--- config.mk ---
export PLATFORM = asap7
export DESIGN_NAME = mod_counter
export DESIGN_NICKNAME = d
export VERILOG_FILES = /design/src/rtl/mod_counter.sv
export SDC_FILE = /design/constraint.sdc
export NUM_CORES = 1
export LEC_CHECK = 0
export ABC_AREA = 1
export BUFFER_PORTS_ARGS = -buffer_cell BUFx2_ASAP7_75t_R
export CAP_MARGIN = 20
export CORE_MARGIN = 0.75
export CORE_UTILIZATION = 57
export CORNER = BC
export CTS_CLUSTER_SIZE = 10
export DETAILED_ROUTE_END_ITERATION = 10
export GPL_TIMING_DRIVEN = 1
export HOLD_SLACK_MARGIN = 6.0
export PLACE_DENSITY = 0.82
export SLEW_MARGIN = 20
export SYNTH_ARGS = -nofsm -noshare
export SYNTH_HDL_FRONTEND = slang
export SYNTH_SLANG_ARGS = --single-unit
--- constraint.sdc ---
# times in ps, capacitances in fF
create_clock -name clk -period 252 [get_ports clk]
set_input_delay 12.6 -clock clk [delete_from_list [all_inputs] [get_ports clk]]
set_output_delay 12.6 -clock clk [all_outputs]
set_load 5 [all_outputs]
--- src/rtl/mod_counter.sv ---
// Wrap-around field counter (sec/min/hour/day/month/year) advanced by tick or set-mode edits.
// One-cycle latency to count/carry_out; wrap_next is same-cycle; no backpressure, one action per edge.
module mod_counter #(
  parameter int WIDTH     = 6,
  parameter int MIN_VAL   = 0,
  parameter int RESET_VAL = 0
) (
  input  logic             clk,
  input  logic             rst,
  input  logic             tick,
  input  logic             ctrl_set,
  input  logic             inc,
  input  logic             dec,
  input  logic             load,
  input  logic [WIDTH-1:0] load_val,
  input  logic [WIDTH-1:0] max_val,
  output logic [WIDTH-1:0] count,
  output logic             carry_out,
  output logic             wrap_next,
  output logic             at_max
);

  localparam logic [WIDTH:0] MIN_EXT = MIN_VAL[WIDTH:0];
  localparam logic [WIDTH:0] ONE     = {{WIDTH{1'b0}}, 1'b1};

  logic [WIDTH:0] count_ext;
  logic [WIDTH:0] max_ext;
  logic [WIDTH:0] lv_ext;
  logic [WIDTH:0] eff_max;
  logic [WIDTH:0] incr_ext;
  logic [WIDTH:0] decr_ext;
  logic [WIDTH:0] next_ext;
  logic           next_carry;
  logic           unused_next_msb;

  // Widened by one bit so count+1 never overflows at the top of the range.
  assign count_ext = {1'b0, count};
  assign max_ext   = {1'b0, max_val};
  assign lv_ext    = {1'b0, load_val};
  assign eff_max   = (max_ext < MIN_EXT) ? MIN_EXT : max_ext;

  assign at_max    = (count_ext == eff_max);
  assign wrap_next = tick & ~ctrl_set & ~load & at_max;

  assign incr_ext  = at_max ? MIN_EXT : (count_ext + ONE);
  assign decr_ext  = (count_ext == MIN_EXT) ? eff_max : (count_ext - ONE);

  always_comb begin
    next_ext   = count_ext;
    next_carry = 1'b0;
    if (load) begin
      if (lv_ext < MIN_EXT)
        next_ext = MIN_EXT;
      else if (lv_ext > eff_max)
        next_ext = eff_max;
      else
        next_ext = lv_ext;
    end else if (count_ext > eff_max) begin
      // Bound shrank underneath us (e.g. month length 31 -> 28).
      next_ext = eff_max;
    end else if (ctrl_set) begin
      if (inc && !dec)
        next_ext = incr_ext;
      else if (dec && !inc)
        next_ext = decr_ext;
    end else if (tick) begin
      next_ext   = incr_ext;
      next_carry = at_max;
    end
  end

  // Every next_ext choice is bounded by eff_max, so its top bit is always zero.
  assign unused_next_msb = next_ext[WIDTH];

  always_ff @(posedge clk or posedge rst) begin
    if (rst) begin
      count     <= RESET_VAL[WIDTH-1:0];
      carry_out <= 1'b0;
    end else begin
      count     <= next_ext[WIDTH-1:0];
      carry_out <= next_carry;
    end
  end

endmodule

==> results of run 1 <==
-- layout by cell type, fill, tap and decap left out, drive strengths merged --
master	netlist	layout
XOR2	9	9
BUF	12	39
AO21	1	1
NOR3	3	3
AND4	1	1
DFFASRHQN	7	7
AND3	1	1
XNOR2	1	1
NAND2	32	32
AOI21	27	27
NAND3	2	2
AOI211	1	1
MAJ	1	1
AND2	5	5
TIEHI	1	7
INV	30	30
NOR2	40	40
AOI22	2	2
OAI21	16	16
OA211	1	1
-- kinds of logic (layout without fill, tap and decap cells) --
logic type | count (synthesis) | after routing
AOI/OAI and AO/OA | 48 | 48
buffers and inverters | 42 | 69
DFF | 7 | 7
and+or+nand+nor | 84 | 84
xor gates and xnor gates | 10 | 10
adders and majority gates | 1 | 1
other | 1 | 7
-- layout make-up --
type	instances	area, sq um	share of cell area, %
multi-input cells	143	15.4	63.8
flip-flops and latches	7	2.65	11.0
repair buffers	35	2.62	10.8
inverters	30	1.43	5.91
well taps	44	1.28	5.30
clock buffers	4	0.452	1.87
tie cells	7	0.306	1.27
-- worst max-delay path: stages, from the launching register on --
cell	delay, ps
DFFASRHQNx1	62
NOR2x1	23
NOR2x1	12
NAND2x1	16
NOR3x1	19
AND4x1	29
BUFx2	22
-- state kept, by name, indices dropped and copies added (netlist names) --
name       flops
carry_out      1
count          6
-- power groups by stage --
stage / clock network, mW / registers, mW / logic, mW
5_1_grt: 0.0630 / 0.0977 / 0.596
3_5_place_dp: 0 / 0.0969 / 0.569
2_1_floorplan: 0 / 0.0757 / 0.533
6_report: 0.0612 / 0.0962 / 0.570
4_1_cts: 0.0604 / 0.0961 / 0.572
3_3_place_gp: 0 / 0.0968 / 0.567
-- per-layer routing --
metal	up-vias	part of all wire, %
M1	655	-
M7	-	0
M6	0	0
M5	0	2.7
M4	15	9.8
M3	89	51
M2	827	36
-- worst paths after layout --
path	from	endpoint	slack, ps
setup / recovery	count[1]	wrap_next	24
max in group asynchronous	rst	count[5]	226
setup reg to reg	count[1]	count[4]	31
hold / removal	ctrl_set	carry_out	10
hold reg to reg	count[0]	count[0]	74
min in group asynchronous	rst	carry_out	14
==> run metrics, run 1 <==
DP Area=23.5 sq um; busiest grt layer=M2; Num CTS Buffers=3; Remaining Overflow, GRT=0; Area contributors post-synth=NOR2x1 (17%), AOI21x1 (15%), DFFASRHQNx1 (13%), NAND2x1 (12%), OAI21x1 (9.0%); total core area=35.6 sq um; Resized Gates After CTS=0; n_diodes=0; Clock Power Share=8.4%; critical path launch point type=flip-flop; final WL=366 um; routed wl M4=36 um; worst hold slack=9.80 ps; skew final=2.57 ps; Switching Fraction=55.1%; fraction of layout instances using a drive strength above 1=27.9%; Post-synth top cells=NOR2x1 (39), INVx1 (28), NAND2x1 (28), AOI21x1 (27), OAI21x1 (16); Hold Crit Depth=3; FMAX=4380 MHz; global-route wire length before repair=635 um; I/O pins=28; most common cell in the netlist=NOR2x1; Adder-Cell Fraction of Synth Area=0.635%; Synth cell types=25; Iteration-0 DRC Markers=19; asr flop ratio synth=100%; Slew Viols, Final=0; CP arrival=216 ps; Routed Antenna Nets=0; routed len/inst=1.36 um; chip width=7.52 um; H-tree Lvls=1; gr usage total=8.71%; maximum VDD drop=0.00751 V; GPL Wtd Cong=0.488; post-synthesis xor/xnor area fraction=7.76%; clock-pin slew on the worst setup and hold paths=14 ps; Final WS setup=23.9 ps; Nets=246; filler instances=203; part of the power in registers=13.2%; M3 WL=185 um; Final setup viols=0; Post-Synthesis Cells=193; sequential area share after synthesis=12.8%; largest family of logic cells by synthesized area=simple AND/OR/NAND/NOR gates; CP Data Required Time=239 ps; CTS tree=done; FF-to-FF path depth=10; Final Cell Area=24.2 sq um; M4 Usage GRT=0.730%; Seq cells post-synth=7; router iterations before antenna repair=2; Max-slew headroom=80.6%; worst hold path class=primary input to flip-flop; row count=22; Post-synth top flop=DFFASRHQNx1; fin crit period=228 ps; part of the power in combinational logic=78.4%; hold_buf cts=3; RSZ-0062 raised after global routing=no; simple-gate share of the synthesized area=38.8%; sw power=0.401 mW; IO Port Bufs=27; vias in the first global route=1,556; total power=0.728 mW; M2 wire length=133 um; critical setup path kind=flip-flop to output pin; Clock Latency Late Sink=29 ps; clk buf depth=2; post-synth top area share=16.5%; clock root cell=BUFx2; Yosys top cell by area=NOR2x1; Int Pwr=0.327 mW; crit end category=output pin; outcome=complete, no violations; largest net degree at the start of global routing=14; TNS Setup=0 ps; Mapped Avg Cell Area=0.107 sq um; post-synthesis compound-gate area fraction=27.5%; DIE AREA=56.6 sq um; Fin. Hold Viols=0; Via density=5.87; worst-path fanout max=6; GR Util M3=18.5%; Core Util, Final=67.9%; Syn. warnings=1; area grow syn2layout=17.1%; Placed Instances=263; vias=1,586; pre-CTS setup slack=36.8 ps; M2 Usage GRT=19.6%; Pleak=13.1 nW; Power Density=30,100 nW/um^2; DRC Markers=0; Vert. Die Dim=7.52 um; max-cap violations=0; Non-Filler Instances=270; dpl hpwl=324 um; Clock Sinks=7; Post-Synthesis Cell Area=20.7 sq um; fin crit share=90.5%; post-CTS setup buffer count=0; worst slew pin tran=62.0 ps; Initial Utilization=58.0%
(Power assumes the default switching activity.)
==> inputs of run 2 (changes only) <==
--- a/config.mk
+++ b/config.mk
@@ -8,6 +8,7 @@
 export ABC_AREA = 1
 export BUFFER_PORTS_ARGS = -buffer_cell BUFx2_ASAP7_75t_R
 export CAP_MARGIN = 20
+export CORE_ASPECT_RATIO = 1.4
 export CORE_MARGIN = 0.75
 export CORE_UTILIZATION = 57
 export CORNER = BC
==> run 2 against run 1 <==
  * First-iteration DRC count decreased by 11%
  * Count of clock-buffer cells in the layout is the same
  * Clock skew shrank 0.27 ps
  * Register-to-register slack improved by 2 ps
  * Clock power is 3% higher
  * Routed wire length increased by 11%
  * Power is 0.43% higher
  * Fmax increased by 1.8%
  * Setup slack gained 4.0 ps
  * Non-clock buffer count did not move
  * Utilization up 0.60 points
  * Critical path depth stayed put
  * Critical endpoint unchanged
  * Largest power group unchanged
  * Highest routed layer unchanged
==> run metrics, run 2 (synthesized netlist as in run 1, its figures left out) <==
outcome=complete, no violations; sw power=0.404 mW; row count=26; router iterations before antenna repair=2; DRC Markers=0; Final setup viols=0; top flop regs=count: 6 flops, carry_out: 1 flops; Slew Viols, Final=0; routed wl M4=26 um; CTS tree=done; FMAX=4460 MHz; commonest non-fill, non-tap cells in the layout=NOR2x1 (39), BUFx2 (33), INVx1 (28), NAND2x1 (28), AOI21x1 (27); WHS Endpoint=carry_out; Nets=246; area grow syn2layout=18.2%; commonest non-fill, non-tap cell in the layout=NOR2x1; Fin. Hold Viols=0; reg2reg setup slack=32 ps; I/O pins=28; Remaining Overflow, GRT=0; IO Port Bufs=27; TNS Setup=0 ps; worst-path fanout max=6; largest net degree at the start of global routing=14; skew final=2.30 ps; clock root cell=BUFx2; Largest Register=count; Initial Utilization=58.0%; Power Density=29,900 nW/um^2; clock-pin slew on the worst setup and hold paths=15 ps; total core area=35.6 sq um; critical path launch point type=flip-flop; global-route wire length before repair=702 um; hold path startpoint=ctrl_set; final WL=408 um; RSZ-0062 raised after global routing=no; Iteration-0 DRC Markers=17; H-tree Lvls=1; Vert. Die Dim=8.62 um; part of the power in combinational logic=78.3%; fraction of layout instances using a drive strength above 1=27.9%; Via density=5.76; CP arrival=212 ps; gr usage total=9.88%; dpl hpwl=350 um; total power=0.731 mW; worst slew pin tran=62.3 ps; DIE AREA=56.8 sq um; n_diodes=0; critical setup path kind=flip-flop to output pin; crit end category=output pin; Hold Crit Depth=3; CP Data Required Time=239 ps; Worst R2R Start=count[0]; part of the power in registers=13.1%; post-CTS setup buffer count=0; chip width=6.59 um; worst hold path class=primary input to flip-flop; M3 WL=239 um; max-cap violations=0; Routed Antenna Nets=0; Num CTS Buffers=3; FF-to-FF End=count[3]; fin crit period=224 ps; FF-to-FF path depth=10; GPL Wtd Cong=0.522; Pleak=13.1 nW; vias in the first global route=1,623; Clock Sinks=7; vias=1,602; max reg flops=6; Max-slew headroom=80.5%; Resized Gates After CTS=0; routed len/inst=1.47 um; Int Pwr=0.327 mW; Switching Fraction=55.2%; clk buf depth=2; fin crit share=88.9%; M2 wire length=125 um; maximum VDD drop=0.00996 V; hold_buf cts=3; Clock Power Share=8.6%; Clock Latency Late Sink=30 ps
[run 2: critical path, stage by stage, from the launching register on]
cell         delay, ps
DFFASRHQNx1         61
NOR2x1              22
NOR2x1              11
NAND2x1             16
NOR3x1              18
AND4x1              29
BUFx2               22
[run 2: area by class of cell]
cell class              instances  area [sq um]
multi-input cells             143          15.4
fillers                       225          11.2
flip-flops and latches          7          2.65
repair buffers                 35          2.62
well taps                      52          1.52
inverters                      30          1.43
clock buffers                   4         0.452
tie cells                       7         0.306
[run 2: through the flow]
step / instances / area (sq um) / util (%) / hold WS [ps] / worst slack (ps)
final: 278 / 24.4 / 68.5 / 8.96 / 27.9
after global routing: 278 / 24.4 / 68.5 / 9.84 / 20.2
after CTS: 278 / 24.4 / 68.5 / 9.50 / 27.1
after detailed placement: 271 / 23.8 / 66.7 / 23.0 / 34.4
after global placement: 271 / 23.8 / 66.7 / 22.3 / 37.4
after floorplan: 199 / 20.9 / - / 10.0 / 28.3
[run 2: power by group through the flow]
stage / combinational [mW] / clock (mW) / sequential (mW)
after detailed placement: 0.571 / 0 / 0.0973
after floorplan: 0.533 / 0 / 0.0757
after global placement: 0.568 / 0 / 0.0963
after global routing: 0.599 / 0.0654 / 0.0980
after CTS: 0.574 / 0.0629 / 0.0962
final: 0.572 / 0.0630 / 0.0958
[run 2: worst max path at each step]
| stage | startpoint | to | cells after the start |
|---|---|---|---|
| global route | count[1] | wrap_next | 6 |
| detailed placement | count[0] | count[3] | 10 |
| floorplan | count[5] | count[2] | 9 |
| finish | count[1] | wrap_next | 6 |
| CTS | count[1] | wrap_next | 6 |
| global placement | count[0] | count[3] | 10 |
[run 2: metal layers]
metal | global-route usage, % | vias to the layer above | share of wire, %
M1 | - | 655 | -
M2 | 18.9 | 857 | 31
M3 | 23.3 | 70 | 59
M4 | 0.913 | 20 | 6.4
M5 | 3.70 | 0 | 3.9
M6 | 0 | 0 | 0
M7 | 0 | - | 0
==> inputs of run 3 (changes only) <==
--- a/config.mk
+++ b/config.mk
@@ -8,7 +8,7 @@
 export ABC_AREA = 1
 export BUFFER_PORTS_ARGS = -buffer_cell BUFx2_ASAP7_75t_R
 export CAP_MARGIN = 20
-export CORE_ASPECT_RATIO = 1.4
+export CORE_ASPECT_RATIO = 0.6
 export CORE_MARGIN = 0.75
 export CORE_UTILIZATION = 57
 export CORNER = BC
==> run 3 against run 2 <==
  * First-iteration DRC count shrank 35%
  * Hold slack gained 0.92 ps
  * Final cell count shrank 6.5%
  * Die area grew 0.59%
  * Sequential power grew 2%
  * Largest power group unchanged
==> run metrics, run 3 (synthesized netlist as in run 1, its figures left out) <==
outcome=complete, no violations; RSZ-0062 raised after global routing=no; post-CTS setup buffer count=0; pre-CTS setup slack=35.8 ps; busiest grt layer=M2; Largest Register=count; DRC Markers=0; skew final=1.55 ps; fin crit period=221 ps; fin crit share=87.8%; critical path launch point type=flip-flop; Final Cell Area=23.7 sq um; global-route wire length before repair=673 um; CP Data Required Time=239 ps; max-cap violations=0; Clock Sinks=7; gr usage total=9.44%; IO Port Bufs=27; Clock Latency Late Sink=28 ps; crit end category=output pin; routed len/inst=1.52 um; area grow syn2layout=14.9%; Max-slew headroom=80.5%; Nets=246; n_diodes=0; hold_buf cts=3; commonest non-fill, non-tap cells in the layout=NOR2x1 (39), BUFx2 (34), INVx1 (28), NAND2x1 (28), AOI21x1 (27); DIE AREA=57.1 sq um; CP arrival=209 ps; top flop regs=count: 6 flops, carry_out: 1 flops; total power=0.705 mW; Iteration-0 DRC Markers=11; CTS tree=done; Power Density=29,700 nW/um^2; I/O pins=28; M2 Usage GRT=23.8%; max reg flops=6; Num CTS Buffers=3; multi-input logic area=15.4 sq um; chip width=9.27 um; GR Util M3=17.1%; final WL=394 um; largest net degree at the start of global routing=14; Vert. Die Dim=6.16 um; router iterations before antenna repair=2; row count=17; Via density=6.35; worst slew pin tran=62.5 ps; Fin. Hold Viols=0; worst hold path class=primary input to flip-flop; Initial Utilization=58.3%; TNS Setup=0 ps; Final setup viols=0; clock root cell=BUFx2; critical setup path kind=flip-flop to output pin; Core Util, Final=67.0%; Slew Viols, Final=0; DP Area=23.2 sq um; Resized Gates After CTS=0; filler instances=213; register area=2.65 sq um; vias=1,650; worst-path fanout max=6; clk buf depth=2; total core area=35.4 sq um; dpl hpwl=339 um; Pleak=13.0 nW; H-tree Lvls=1; clock-pin slew on the worst setup and hold paths=12 ps; commonest non-fill, non-tap cell in the layout=NOR2x1; M4 Usage GRT=2.36%; Final WS setup=30.8 ps; GPL Wtd Cong=0.558; Remaining Overflow, GRT=0; maximum VDD drop=0.00612 V; vias in the first global route=1,497; fraction of layout instances using a drive strength above 1=27.9%; Routed Antenna Nets=0; FMAX=4520 MHz
## run 3: worst paths after layout
check / start / endpoint / slack (ps) / cells past startpoint
worst max-delay path: count[1] / wrap_next / 31 / 6
worst min-delay path: ctrl_set / carry_out / 10 / 3
worst max register to register: count[0] / count[2] / 33 / 10
worst min register to register: count[3] / count[3] / 74 / 4
max in group asynchronous: rst / count[1] / 225 / 4
min in group asynchronous: rst / count[4] / 17 / 4
## run 3: power breakdown
group | total [mW] | switching, mW | internal [mW]
Sequential | 0.0977 | 0.0290 | 0.0687
Combinational | 0.570 | 0.354 | 0.216
Clock | 0.0373 | 0.0164 | 0.0209
Total | 0.705 | 0.399 | 0.306
## run 3: final cells by class
class,instances,area share [%]
Timing Repair Buffer,35,11.1
Sequential cell,7,11.2
Tap cell,34,4.18
Multi-Input combinational cell,143,65.0
Inverter,30,6.02
Clock buffer,4,1.23
Tie cell,7,1.29
## run 3: per-stage QoR
stage	hold slack [ps]	cells
2_1_floorplan	10.0	199
3_3_place_gp	21.5	253
3_5_place_dp	21.6	253
4_1_cts	9.40	260
5_1_grt	9.73	260
6_report	9.88	260
## run 3: per-layer routing
metal / share of wire, % / vias to the layer above / routed length [um]
M7: 0 / - / 0
M6: 0 / 0 / 0
M5: 2.8 / 0 / 11
M4: 12 / 15 / 47
M3: 43 / 98 / 168
M2: 43 / 882 / 168
M1: - / 655 / -
## run 3: critical path: stages, from the launching register on
cell         delay, ps
DFFASRHQNx1         62
NOR2x1              23
NOR2x1              12
NAND2x1             16
NOR3x1              18
AND4x1              27
BUFx2               21
